[src/rtl/sr_cmd_if.sv]
// Command bus between a request source and sr_cmd_conditioner.
// Raw request lines in, conditioned s/r drive and status out.
interface sr_cmd_if;
    logic set_raw;
    logic clr_raw;
    logic s;
    logic r;
    logic busy;
    logic conflict;

    modport master (
        output set_raw,
        output clr_raw,
        input  s,
        input  r,
        input  busy,
        input  conflict
    );

    modport slave (
        input  set_raw,
        input  clr_raw,
        output s,
        output r,
        output busy,
        output conflict
    );
endinterface

[src/rtl/sr_cmd_conditioner.sv]
// Conditions raw async set/clear requests into clean registered
// s/r pulses: sync, debounce, edge detect, arbitrate, pulse.
module sr_cmd_conditioner #(
    parameter int unsigned DB_CYCLES      = 4,
    parameter int unsigned PULSE_LEN      = 1,
    parameter bit          PRIORITY_RESET = 1'b1
) (
    input logic     clk,
    input logic     rst_n,
    sr_cmd_if.slave bus
);
    typedef enum logic [1:0] {
        IDLE,
        DRIVE_S,
        DRIVE_R,
        GAP
    } state_t;

    localparam logic [3:0] DB_MAX = 4'(DB_CYCLES - 1);
    localparam logic [3:0] PL_MAX = 4'(PULSE_LEN - 1);

    // Channel index 0 is set, 1 is clear.
    logic [1:0] r_sync1;
    logic [1:0] r_sync2;
    logic [1:0] r_db;
    logic [1:0] r_db_d;
    logic [1:0] r_pend;
    logic [3:0] r_cnt [2];
    state_t     r_state;
    logic [3:0] r_pcnt;
    logic       r_s;
    logic       r_r;
    logic       r_busy;
    logic       r_conflict;

    logic [1:0] w_rise;
    logic [1:0] w_req;
    logic [1:0] w_clear;
    state_t     w_next;
    logic [3:0] w_pcnt_nxt;
    logic       w_conflict;

    assign w_rise = r_db & ~r_db_d;
    assign w_req  = r_pend | w_rise;

    // Two-flop synchronizer; the only logic touching the raw lines.
    always_ff @(posedge clk or negedge rst_n) begin
        if (!rst_n) begin
            r_sync1 <= '0;
            r_sync2 <= '0;
        end else begin
            r_sync1 <= {bus.clr_raw, bus.set_raw};
            r_sync2 <= r_sync1;
        end
    end

    // Debounce: toggle after DB_CYCLES consecutive disagreeing cycles.
    always_ff @(posedge clk or negedge rst_n) begin
        if (!rst_n) begin
            r_db   <= '0;
            r_db_d <= '0;
            r_cnt  <= '{default: '0};
        end else begin
            r_db_d <= r_db;
            for (int i = 0; i < 2; i++) begin
                if (r_sync2[i] != r_db[i]) begin
                    if (r_cnt[i] == DB_MAX) begin
                        r_db[i]  <= ~r_db[i];
                        r_cnt[i] <= '0;
                    end else begin
                        r_cnt[i] <= r_cnt[i] + 4'd1;
                    end
                end else begin
                    r_cnt[i] <= '0;
                end
            end
        end
    end

    // Next state, pulse counter and arbitration decisions.
    always_comb begin
        w_next     = r_state;
        w_pcnt_nxt = r_pcnt;
        w_clear    = 2'b00;
        w_conflict = 1'b0;
        unique case (r_state)
            IDLE: begin
                w_pcnt_nxt = '0;
                if (w_req == 2'b11) begin
                    w_conflict = 1'b1;
                    w_clear    = 2'b11;
                    w_next     = PRIORITY_RESET ? DRIVE_R : DRIVE_S;
                end else if (w_req[0]) begin
                    w_clear = 2'b01;
                    w_next  = DRIVE_S;
                end else if (w_req[1]) begin
                    w_clear = 2'b10;
                    w_next  = DRIVE_R;
                end
            end
            DRIVE_S, DRIVE_R: begin
                if (r_pcnt == PL_MAX) begin
                    w_pcnt_nxt = '0;
                    w_next     = GAP;
                end else begin
                    w_pcnt_nxt = r_pcnt + 4'd1;
                end
            end
            GAP: w_next = IDLE;
            default: w_next = IDLE;
        endcase
    end

    // State, pending flags and registered outputs move together.
    always_ff @(posedge clk or negedge rst_n) begin
        if (!rst_n) begin
            r_state    <= IDLE;
            r_pcnt     <= '0;
            r_pend     <= '0;
            r_s        <= 1'b0;
            r_r        <= 1'b0;
            r_busy     <= 1'b0;
            r_conflict <= 1'b0;
        end else begin
            r_state    <= w_next;
            r_pcnt     <= w_pcnt_nxt;
            r_pend     <= w_req & ~w_clear;
            r_s        <= (w_next == DRIVE_S);
            r_r        <= (w_next == DRIVE_R);
            r_busy     <= (w_next != IDLE);
            r_conflict <= w_conflict;
        end
    end

    assign bus.s        = r_s;
    assign bus.r        = r_r;
    assign bus.busy     = r_busy;
    assign bus.conflict = r_conflict;
endmodule

[src/flat_wrapper.sv]
// flat-port wrapper written by rule: the top's interface ports become plain ports
module sr_cmd_conditioner_flat 
#(
    parameter int unsigned DB_CYCLES      = 4,
    parameter int unsigned PULSE_LEN      = 1,
    parameter bit          PRIORITY_RESET = 1'b1
)
  (clk, rst_n, bus_set_raw, bus_clr_raw, bus_s, bus_r, bus_busy, bus_conflict);
  sr_cmd_if bus_i ();
  input logic clk;
  input logic rst_n;
  input wire logic [$bits(bus_i.set_raw)-1:0] bus_set_raw;
  input wire logic [$bits(bus_i.clr_raw)-1:0] bus_clr_raw;
  output wire logic [$bits(bus_i.s)-1:0] bus_s;
  output wire logic [$bits(bus_i.r)-1:0] bus_r;
  output wire logic [$bits(bus_i.busy)-1:0] bus_busy;
  output wire logic [$bits(bus_i.conflict)-1:0] bus_conflict;
  assign bus_i.set_raw = bus_set_raw;
  assign bus_i.clr_raw = bus_clr_raw;
  assign bus_s = bus_i.s;
  assign bus_r = bus_i.r;
  assign bus_busy = bus_i.busy;
  assign bus_conflict = bus_i.conflict;
  sr_cmd_conditioner #(.DB_CYCLES(DB_CYCLES), .PULSE_LEN(PULSE_LEN), .PRIORITY_RESET(PRIORITY_RESET)) u_core (.clk(clk), .rst_n(rst_n), .bus(bus_i));
endmodule
[config.mk]
export PLATFORM = asap7
export DESIGN_NAME = sr_cmd_conditioner_flat
export DESIGN_NICKNAME = d
export VERILOG_FILES = /design/src/rtl/sr_cmd_if.sv /design/src/rtl/sr_cmd_conditioner.sv /design/src/flat_wrapper.sv
export SDC_FILE = /design/constraint.sdc
export NUM_CORES = 1
export LEC_CHECK = 0
export ABC_AREA = 1
export BUFFER_PORTS_ARGS = -buffer_cell BUFx2_ASAP7_75t_R
export CAP_MARGIN = 10
export CELL_PAD_IN_SITES_DETAIL_PLACEMENT = 0
export CELL_PAD_IN_SITES_GLOBAL_PLACEMENT = 2
export CORE_ASPECT_RATIO = 0.7
export CORE_MARGIN = 2.5
export CORE_UTILIZATION = 38
export CORNER = TC
export CTS_CLUSTER_DIAMETER = 30
export DETAILED_ROUTE_END_ITERATION = 8
export PLACE_DENSITY = 0.78
export RECOVER_POWER = 25
export SYNTH_ARGS = -nofsm -noshare
export SYNTH_HDL_FRONTEND = slang
export SYNTH_SLANG_ARGS = --single-unit
export TNS_END_PERCENT = 50
[constraint.sdc]
# times in ps, capacitances in fF
create_clock -name clk -period 204 [get_ports clk]
set_input_delay 30.6 -clock clk [delete_from_list [all_inputs] [get_ports clk]]
set_output_delay 30.6 -clock clk [all_outputs]
set_load 3 [all_outputs]
==> Word-level counts from Yosys, hierarchy flattened <==
Cells that the tools add are included.
{ "op_classes": {"n_addsub": 3, "muxes": 17, "bitwise_logic": 7, "n_eq_ne": 10, "n_reduce_logical": 7} }
{ "op_table": {"columns": ["cell", "count"], "rows": [
  ["2-to-1 mux 4 bit", 5],
  ["2-to-1 mux 2 bit", 8],
  ["adder 4 x 1 -> 4 bit, second input constant", 3],
  ["== test 2 bit, second input constant", 4],
  ["== test 4 x 2 -> 1 bit, second input constant", 2],
  ["one-hot mux 4 bit (2 select lines)", 1],
  ["one-hot mux 2 bit (3 select lines)", 1],
  ["AND 2 bit", 2],
  ["== test 2 x 1 -> 1 bit, second input constant", 2],
  ["logical NOT 4 bit", 1],
  ["NOT 2 bit", 2],
  ["AND reduction 2 bit", 2],
  ["nonzero test 2 bit", 2],
  ["logical NOT 2 bit", 1],
  ["2-to-1 mux 1 bit", 2],
  ["!= test 1 bit", 2],
  ["NOT 1 bit", 2],
  ["OR 2 bit", 1],
  ["OR reduction 2 bit", 1]
]} }
{ "word_totals": {"reg_bits": 28, "out_inout_bits": 4} }

==> Logic depth before layout (Yosys ltp) <==
Gate-level depths: netlist of run 1.
{ "depth": {"ltp_word": 9, "ltp_mapped": 6, "ltp_nobuf": 6} }

==> Worst setup path after synthesis of run 1 <==
OpenSTA, ideal clock, no wires.
{ "synth_timing": {"kind": "reg2reg", "startpoint": "register u_core.r_state[1]", "endpoint": "register u_core.r_state[0]", "path_slack_ps": -2.7, "arrival_ps": 178.4, "setup_time_ps": 28.3, "synth_period_minus_slack_ps": 206.7, "required_ps": 175.7, "stages_incl_launch_ff": 5, "n_path_buf": 0, "path_cell_list": "DFFASRHQNx1 -> XNOR2x1 -> INVx2 -> OAI21x1 -> NAND2x2"} }
{ "synth_via": {"elab_chain_cells": 3, "word_cells_on_any_way": 6, "cone_classes": "eq/ne (3); mux (1); reduce/logical (2)"} }
{ "synth_lines": {"columns": ["item", "line", "source"], "rows": [
  ["start, declared", "sr_cmd_conditioner.sv:29", "state_t r_state;"],
  ["start signal, assigned", "sr_cmd_conditioner.sv:125", "r_state <= w_next;"],
  ["== test 2 x 1 -> 1 bit / == test 2 bit (equally long branches)", "sr_cmd_conditioner.sv:86", "unique case (r_state)"],
  ["OR reduction 2 bit", "sr_cmd_conditioner.sv:86", null],
  ["one-hot mux 2 bit (3 select lines) (*)", "sr_cmd_conditioner.sv:86", null],
  ["net u_core.w_next[0]", "sr_cmd_conditioner.sv:39", "state_t w_next;"]
]} }
The timed path passes the listed nets; every way through them passes the cells marked *.
A chain may end at the register's enable or synchronous reset.

==> Final worst setup path of run 1 <==
{ "layout_timing": {"startpoint": "register u_core.r_state[1]", "endpoint": "register u_core.r_s, in the netlist u_core.bus.s"} }
{ "layout_via": {"elab_chain_cells": 5, "word_cells_on_any_way": 11, "cone_classes": "eq/ne (4); mux (5); reduce/logical (2)"} }
{ "layout_lines": {"columns": ["item", "line", "source"], "rows": [
  ["2-to-1 mux 2 bit", "sr_cmd_conditioner.sv:96", "end else if (w_req[1]) begin"],
  ["2-to-1 mux 2 bit", "sr_cmd_conditioner.sv:93", "end else if (w_req[0]) begin"],
  ["2-to-1 mux 2 bit", "sr_cmd_conditioner.sv:89", "if (w_req == 2'b11) begin"],
  ["one-hot mux 2 bit (3 select lines) (*)", "sr_cmd_conditioner.sv:86", null],
  ["net u_core.w_next[1]", "sr_cmd_conditioner.sv:39", null],
  ["== test 2 x 1 -> 1 bit (*)", "sr_cmd_conditioner.sv:128", "r_s <= (w_next == DRIVE_S);"],
  ["end signal, assigned", "sr_cmd_conditioner.sv:128", null],
  ["end, declared", "sr_cmd_conditioner.sv:31", "logic r_s;"]
]} }
Marked as above.

==> results_dict.tcl, run 1 <==
set metrics [dict create \
    timing.max_cap.violations 0 \
    grt_busiest_layer "M2" \
    vias 1068 \
    clk_latency_ps 53 \
    cts_max_path_buffers 2 \
    grt_max_degree 29 \
    reg2reg_from "u_core.r_state[1]" \
    cts.sinks 28 \
    grtUsagem4 0.0132 \
    use_m3 0.0423 \
    timing.final.hold_violations 0 \
    dp_cells 200 \
    min_period_ps 203 \
    power_density_nw_per_um2 25300 \
    num_io_pins 8 \
    synthTopCellsByArea "DFFASRHQNx1, NAND2x1, NOR2x1, XOR2x2, INVx1" \
    async_flop_share 1.00 \
    viasPerCell 5.04 \
    p_clk_frac 0.112 \
    grt_pass1_wl_um 448 \
    hold_class "input port to asynchronous set/reset pin" \
    timing.setup.tns_ps 0 \
    worst-path-buf-inv 0 \
    ys_ff_latch 28 \
    netlist_area_um2 19.1 \
    crit_fanout 5 \
    fin_crit_sh 0.996 \
    htreeDepth 1 \
    synthDistinctLibCells 21 \
    clkTransAtPathRegs_ps 49 \
    io_buffers 7 \
    worst-endpoint-required_ps 243 \
    yosysSeqAreaShare 0.554 \
    grt_pass1_vias 985 \
    critical-path-top-delay-family "flip-flops" \
    wirelength_um 256 \
    synthTopCellsByCount "DFFASRHQNx1, INVx1, NAND2x1, NOR2x1, AOI21x1" \
    crit_slowest_cell "DFFASRHQNx1" \
    p_sw_frac 0.449 \
    avgSynthCellArea_um2 0.161 \
    core-area_um2 47.8 \
    slew_violations 0 \
    synthFlopType "DFFASRHQNx1" \
    critPathLaunch "u_core.r_state[1]" \
    netlist.area_leader.share 0.554 \
    worst_hold_slack_ps 1.50 \
    areaGrowthSynthToFinish_pct 21.9 \
    criticalPathCategory "register to register" \
    root_buffer "BUFx2" \
    dpl.hpwl_um 199 \
    synth_most_common_cell "DFFASRHQNx1" \
    syn_inst 119 \
    power_frac_seq 0.395 \
    worst_setup_path_start_kind "register" \
    numCtsBuffers 3 \
    diodes 0 \
    nets 175 \
    die-area_um2 147 \
    crit_path_max_incr_delay_ps 84 \
    die_x_um 13.5 \
    detail-route-antenna-nets 0 \
    setup_viol 0 \
    switchingPower_uw 265 \
    grt_overflow 0 \
    comb_power_share 0.493 \
    arrival_ps 242 \
    ys_warn_count 1 \
    drc_errors 0 \
    finalNonFillerCells 212 \
    synth_top_cell_by_area "DFFASRHQNx1" \
    globalRoutem2Util 0.0507 \
    dieHeight_um 10.9 \
    fmax_mhz 4920 \
    cp-end-kind "register" \
    crit_chain "AND2x2 -> NAND2x2 -> OAI21x1 -> AOI21x1" \
    max-vdd-ir-drop_mv 5.50 \
    cts_tree "built" \
    wl_per_cell_um 1.21 \
    start_util 0.401 \
    status "finished clean" \
    relSlewSlack 0.607 \
    firstDrtPassIters 2 \
    grt_setup_unrepaired "yes" \
    clock_skew_ps 6.19 \
    first_iter_violations 29 \
    gp_congestion 0.522 \
    rows 21 \
    drive_gt1_frac 0.276 \
    tightest_slew_ps 126 \
    grt_usage 0.0232 \
    leakage_uw 0.0146 \
    p_int_uw 326 \
]
==> layer usage <==
layer	vias up	wire length, um
M1	435	-
M2	594	106
M3	31	122
M4	8	17
M5	0	9
M6	0	0
M7	-	0
==> layout make-up <==
class	count	area (um^2)
multi-input combinational	67	7.32
clock buffer	3	0.219
clock inverter	1	0.0729
sequential	28	10.6
inverter	22	1.04
fill	250	24.4
tap	42	1.22
tie	28	1.22
timing repair buffer	21	1.63
==> final timing paths <==
check                      slack (ps)                 to  cells after the start
max reg2reg                       0.8       u_core.bus.s                      4
min in group clk                   19  u_core.r_sync1[1]                      4
max                               0.8       u_core.bus.s                      4
max in group asynchronous         166  u_core.r_sync1[0]                      2
min                                 1    u_core.r_cnt[1]                      2
min reg2reg                        45  u_core.r_sync2[0]                      1
==> worst reg2reg max path: stages (launching register included) <==
cell	delay, ps
DFFASRHQNx1	84
AND2x2	42
NAND2x2	21
OAI21x1	24
AOI21x1	19
==> logic make-up after synthesis <==
| group | count (synthesis) | share of synthesized area |
|---|---|---|
| DFF | 28 | 0.554 |
| buffers and inverters | 23 | 0.0609 |
| and+or+nand+nor | 41 | 0.207 |
| AOI/OAI and AO/OA | 19 | 0.116 |
| other | 1 | 0.00228 |
| xor gates and xnor gates | 7 | 0.0594 |
==> sequential cells by signal (all words and copies together), names as in the netlist, 2 cells and up <==
register,cells
u_core.r_cnt,8
u_core.r_db,2
u_core.r_db_d,2
u_core.r_pcnt,4
u_core.r_pend,2
u_core.r_state,2
u_core.r_sync1,2
u_core.r_sync2,2
==> power by group through the flow <==
stage          Combinational, uW  Sequential [uW]  Clock [uW]
6_report                     291              233        66.3
5_1_grt                      310              237        73.8
4_1_cts                      293              234        69.4
3_5_place_dp                 290              240           0
3_3_place_gp                 290              238           0
2_1_floorplan                237              239           0
==> metrics by stage <==
| stage | util | cell area [um^2] | power (uW) | setup WS [ps] |
|---|---|---|---|---|
| after floorplan | - | 20.3 | 477 | -2.68 |
| after global placement | 0.470 | 22.4 | 528 | 4.13 |
| after detailed placement | 0.470 | 22.4 | 530 | 0.493 |
| after CTS | 0.485 | 23.2 | 597 | -0.715 |
| after global routing | 0.489 | 23.3 | 620 | -10.1 |
| final | 0.489 | 23.3 | 591 | 0.759 |
==> cells in the final DEF, fill, tap and decap left out <==
| cell | netlist | final |
|---|---|---|
| DFFASRHQNx1 | 28 | 28 |
| TIEHIx1 | 1 | 28 |
| INVx1 | 20 | 19 |
| BUFx2 | 0 | 17 |
| NOR2x1 | 11 | 11 |
| NAND2x1 | 11 | 11 |
| AOI21x1 | 7 | 7 |
| BUFx3 | 0 | 7 |
| OAI21x1 | 6 | 6 |
| XOR2x2 | 6 | 6 |
| AND3x1 | 6 | 6 |
| AND2x2 | 5 | 5 |
| OA21x2 | 4 | 4 |
| NAND2x2 | 3 | 3 |
| INVx2 | 1 | 2 |
| OAI22x1 | 2 | 2 |
| OR3x1 | 2 | 2 |
| XNOR2x1 | 1 | 1 |
| NAND3x1 | 1 | 1 |
| INVx4 | 1 | 1 |
| NOR2x2 | 1 | 1 |
| NOR3x1 | 1 | 1 |
| INVx3 | 0 | 1 |
==> repair_timing <==
action | in CTS | in global routing
setup endpoints to repair | 3 | 5
hold buffers | 5 | 2
pin swaps | 0 | 2
resized for setup | 0 | 1
hold endpoints to repair | 30 | 2
setup buffers | 1 | 0
Note: power is estimated with default switching activity, not from simulation.
==> run 2, diff against run 1 <==
BUFFER_PORTS_ARGS = unset   (was -buffer_cell BUFx2_ASAP7_75t_R)
CORE_UTILIZATION = 39   (was 38)
DONT_BUFFER_PORTS = 1   (was unset)
GPL_TIMING_DRIVEN = 0   (was unset)
PLACE_DENSITY = 0.77   (was 0.78)
RECOVER_POWER = unset   (was 25)
==> run 2 against run 1 <==
Sequential share of layout area down 0.45 points. Non-clock buffer count stayed put. Largest cell class unchanged. Count of clock-buffer cells in the layout up 1. Sequential power hardly changed. Sequential cell count is the same. Register-to-register slack is essentially flat. Clock skew is 0.29 ps lower.
==> results_dict.tcl, run 2 (synthesized netlist as in run 1, its figures left out) <==
set metrics [dict create \
    min_period_ps 204 \
    max-vdd-ir-drop_mv 6.73 \
    areaGrowthSynthToFinish_pct 23.2 \
    grt_pass1_wl_um 459 \
    htreeDepth 1 \
    start_util 0.426 \
    cts_tree "built" \
    gp_congestion 0.512 \
    grt_pass1_vias 1020 \
    grt_max_degree 29 \
    final_cell_mix "DFFASRHQNx1, TIEHIx1, INVx1" \
    setup_viol 0 \
    cts_max_path_buffers 2 \
    nets 175 \
    num_io_pins 8 \
    fillers 244 \
    grt_setup_unrepaired "yes" \
    wl_per_cell_um 1.30 \
    drive_gt1_frac 0.276 \
    clk_latency_ps 52 \
    hold_class "input port to asynchronous set/reset pin" \
    status "finished clean" \
    crit_path_max_incr_delay_ps 83 \
    die-area_um2 145 \
    first_iter_violations 25 \
    worst_setup_path_start_kind "register" \
    clock_skew_ps 5.90 \
    criticalPathCategory "register to register" \
    dp_slack_ps -15.6 \
    regMostFlops "u_core.r_cnt" \
    detail-route-antenna-nets 0 \
    die_x_um 13.4 \
    dieHeight_um 10.9 \
    regArea_um2 10.6 \
    vias 1096 \
    rows 20 \
    leakage_uw 0.0154 \
    relSlewSlack 0.604 \
    fmax_mhz 4900 \
    timing.max_cap.violations 0 \
    slew_violations 0 \
    cts.sinks 28 \
    fin_ws_ps 0.117 \
    drc_errors 0 \
    io_buffers 0 \
    wirelength_um 274 \
    timing.setup.tns_ps 0 \
    viasPerCell 5.22 \
    clkTransAtPathRegs_ps 48 \
    power_density_nw_per_um2 26000 \
    fin_crit_sh 0.999 \
    r2r_cells 4 \
    tightest_slew_ps 127 \
    worst_hold_slack_ps 1.55 \
    root_buffer "BUFx2" \
    timing.final.hold_violations 0 \
    dpl.hpwl_um 196 \
    diodes 0 \
    top_regs "u_core.r_cnt: 8 flops, u_core.r_pcnt: 4 flops" \
    crit_slowest_cell "DFFASRHQNx1" \
    core-area_um2 44.9 \
    firstDrtPassIters 2 \
    multi_input_area_um2 7.38 \
    grt_usage 0.0235 \
    worst-endpoint-required_ps 241 \
    crit_fanout 5 \
    arrival_ps 241 \
    cp-end-kind "register" \
    final_util 0.525 \
    numCtsBuffers 3 \
    crit_chain "AND2x2 -> NAND2x2 -> OAI21x1 -> AOI21x1" \
    grt_overflow 0 \
    largest_register_ffs 8 \
]
==> run 2: worst paths after layout <==
kind,startpoint,endpoint,slack [ps]
min in group clk,bus_clr_raw,u_core.r_sync1[1],20
max in group asynchronous,rst_n,u_core.bus.r,165
min reg2reg,u_core.r_sync1[1],u_core.r_sync2[1],43
max,u_core.r_state[1],u_core.bus.s,0.1
min,rst_n,u_core.r_pcnt[1],2
max reg2reg,u_core.r_state[1],u_core.bus.s,0.1
==> run 2: metal layers <==
metal  routed length (um)  vias up  global-route usage
M7                      0        -                   0
M6                      0        0                   0
M5                      8        0             0.00657
M4                     19        4              0.0125
M3                    124       33              0.0405
M2                    122      624              0.0561
M1                      -      435                   -
==> run 2: through the flow <==
step	power, uW	instances	area [um^2]
after global placement	499	186	21.5
after detailed placement	501	186	21.5
after global routing	638	210	23.6
final	612	210	23.6
after floorplan	477	146	20.3
after CTS	615	204	23.0
==> run 2: what timing repair did <==
item                       in CTS  in global routing
hold endpoints to repair       30                  2
pin swaps                       2                  0
resized for setup               1                  2
setup buffers                   6                  4
hold buffers                    8                  2
setup endpoints to repair       6                  5
==> run 2: cell type report <==
type / instances / area share
Timing Repair Buffer: 20 / 0.0680
Clock buffer: 4 / 0.0167
Tap cell: 40 / 0.0495
Buffer: 1 / 0.00618
Tie cell: 28 / 0.0519
Multi-Input combinational cell: 67 / 0.313
Inverter: 22 / 0.0445
Sequential cell: 28 / 0.450
==> run 2: where the power goes <==
| part | leakage, uW | switching (uW) | internal (uW) |
|---|---|---|---|
| Combinational | 0.0103 | 183 | 115 |
| Clock | 0.000443 | 47.6 | 31.8 |
| Sequential | 0.00464 | 36.8 | 198 |
==> run 2: critical path, delay by kind of cell, from the launching register on <==
kind / cells / cell delay [ps]
and+or+nand+nor: 2 / 62
AOI/OAI and AO/OA: 2 / 43
DFF: 1 / 83
==> run 3, diff against run 2 <==
HOLD_SLACK_MARGIN = 2.0   (was unset)
RECOVER_POWER = 25   (was unset)
==> run 3 against run 2 <==
Combinational power barely moved. Total power barely moved. Critical endpoint unchanged. Clock skew rose by 0.12 ps. Critical path type unchanged.
==> results_dict.tcl, run 3 (synthesized netlist as in run 1, its figures left out) <==
set metrics [dict create \
    tightest_slew_ps 125 \
    crit_slowest_cell "DFFASRHQNx1" \
    final_cell_mix "DFFASRHQNx1, TIEHIx1, INVx1" \
    diodes 0 \
    criticalPathCategory "register to register" \
    cts_tree "built" \
    largest_register_ffs 8 \
    htreeDepth 1 \
    nets 175 \
    worst-r2r-setup-slack_ps 0.2 \
    grt_pass1_wl_um 464 \
    crit_fanout 5 \
    worst_hold_slack_ps 1.43 \
    io_buffers 0 \
    crit_chain "AND2x2 -> NAND2x2 -> OAI21x1 -> AOI21x1" \
    clkTransAtPathRegs_ps 47 \
    relSlewSlack 0.611 \
    cts_max_path_buffers 2 \
    grt_max_degree 29 \
    worst_setup_path_start_kind "register" \
    r2r-end "u_core.bus.s" \
    grt_setup_unrepaired "yes" \
    dpl.hpwl_um 196 \
    status "finished clean" \
    fmax_mhz 4910 \
    timing.max_cap.violations 0 \
    fin_crit_sh 0.999 \
    grt_usage 0.0239 \
    root_buffer "BUFx2" \
    setup_viol 0 \
    wirelength_um 269 \
    wirelength_m2_um 121 \
    wl_per_cell_um 1.28 \
    reg2reg_from "u_core.r_state[1]" \
    arrival_ps 240 \
    rows 20 \
    top_regs "u_core.r_cnt: 8 flops, u_core.r_pcnt: 4 flops" \
    clock_skew_ps 6.02 \
    start_util 0.426 \
    vias 1091 \
    timing.final.hold_violations 0 \
    dieHeight_um 10.9 \
    die-area_um2 145 \
    grt_pass1_vias 1040 \
    leakage_uw 0.0154 \
    viasPerCell 5.20 \
    total_power_uw 611 \
    slew_violations 0 \
    wl_m3_um 124 \
    routed.top_layer "M5" \
    core-area_um2 44.9 \
    gp_congestion 0.512 \
    regMostFlops "u_core.r_cnt" \
    max-vdd-ir-drop_mv 6.71 \
    worst-endpoint-required_ps 241 \
    drive_gt1_frac 0.276 \
    num_io_pins 8 \
    min_period_ps 204 \
    first_iter_violations 27 \
    detail-route-antenna-nets 0 \
    drc_errors 0 \
    grt_overflow 0 \
    cts.sinks 28 \
    m4_length_um 18 \
    firstDrtPassIters 2 \
    hold_class "input port to asynchronous set/reset pin" \
    r2r_cells 4 \
    clk_latency_ps 52 \
    power_density_nw_per_um2 25900 \
    crit_path_max_incr_delay_ps 82 \
    areaGrowthSynthToFinish_pct 23.2 \
    numCtsBuffers 3 \
    cp-end-kind "register" \
    die_x_um 13.4 \
]
run 3: worst max path at each step:
stage | from | endpoint | slack [ps] | cells after the start
floorplan | u_core.r_state[1] | u_core.r_state[0] | -3 | 4
global placement | u_core.r_state[1] | u_core.bus.busy | -16 | 4
detailed placement | u_core.r_state[1] | u_core.bus.busy | -16 | 4
CTS | u_core.r_pcnt[2] | u_core.bus.busy | 0.2 | 5
global route | u_core.r_state[1] | u_core.bus.s | -7 | 4
finish | u_core.r_state[1] | u_core.bus.s | 0.2 | 4
run 3: area by class of cell:
type	count	area, um^2
Buffer	1	0.146
Clock buffer	4	0.394
Fill cell	245	21.3
Inverter	22	1.05
Multi-Input combinational cell	67	7.38
Sequential cell	28	10.6
Tap cell	40	1.17
Tie cell	28	1.22
Timing Repair Buffer	20	1.60
run 3: per-layer routing:
layer  vias to the layer above  global-route usage
M4                           4              0.0128
M1                         435                   -
M2                         620              0.0571
M6                           0                   0
M5                           0             0.00520
M3                          32              0.0421
M7                           -                   0
run 3: report_power, final:
part           leakage [uW]  internal (uW)  switching, uW
sequential          0.00464            198           36.8
combinational        0.0103            115            183
clock              0.000443           31.7           47.2
run 3: per-stage QoR:
step | setup WS [ps] | util | cell area (um^2) | std cells | TNS [ps]
after floorplan | -2.68 | - | 20.3 | 146 | -4.54
after global placement | -16.3 | 0.479 | 21.5 | 186 | -55.4
after detailed placement | -15.6 | 0.479 | 21.5 | 186 | -53.9
after CTS | 0.183 | 0.516 | 23.2 | 206 | 0
after global routing | -6.62 | 0.525 | 23.6 | 210 | -18.1
final | 0.165 | 0.525 | 23.6 | 210 | 0
run 3: what timing repair did:
item,4_1_cts,5_1_grt
setup buffers,6,4
setup endpoints to repair,6,5
gates cloned,0,0
gates resized for setup,1,2
hold buffers,10,0
pin swaps,2,0
endpoints found under the hold margin,30,0
run 3: critical path, delay by kind of cell (launching register included):
family | cells | cell delay, ps
DFF | 1 | 82
and+or+nand+nor | 2 | 62
AOI/OAI and AO/OA | 2 | 43
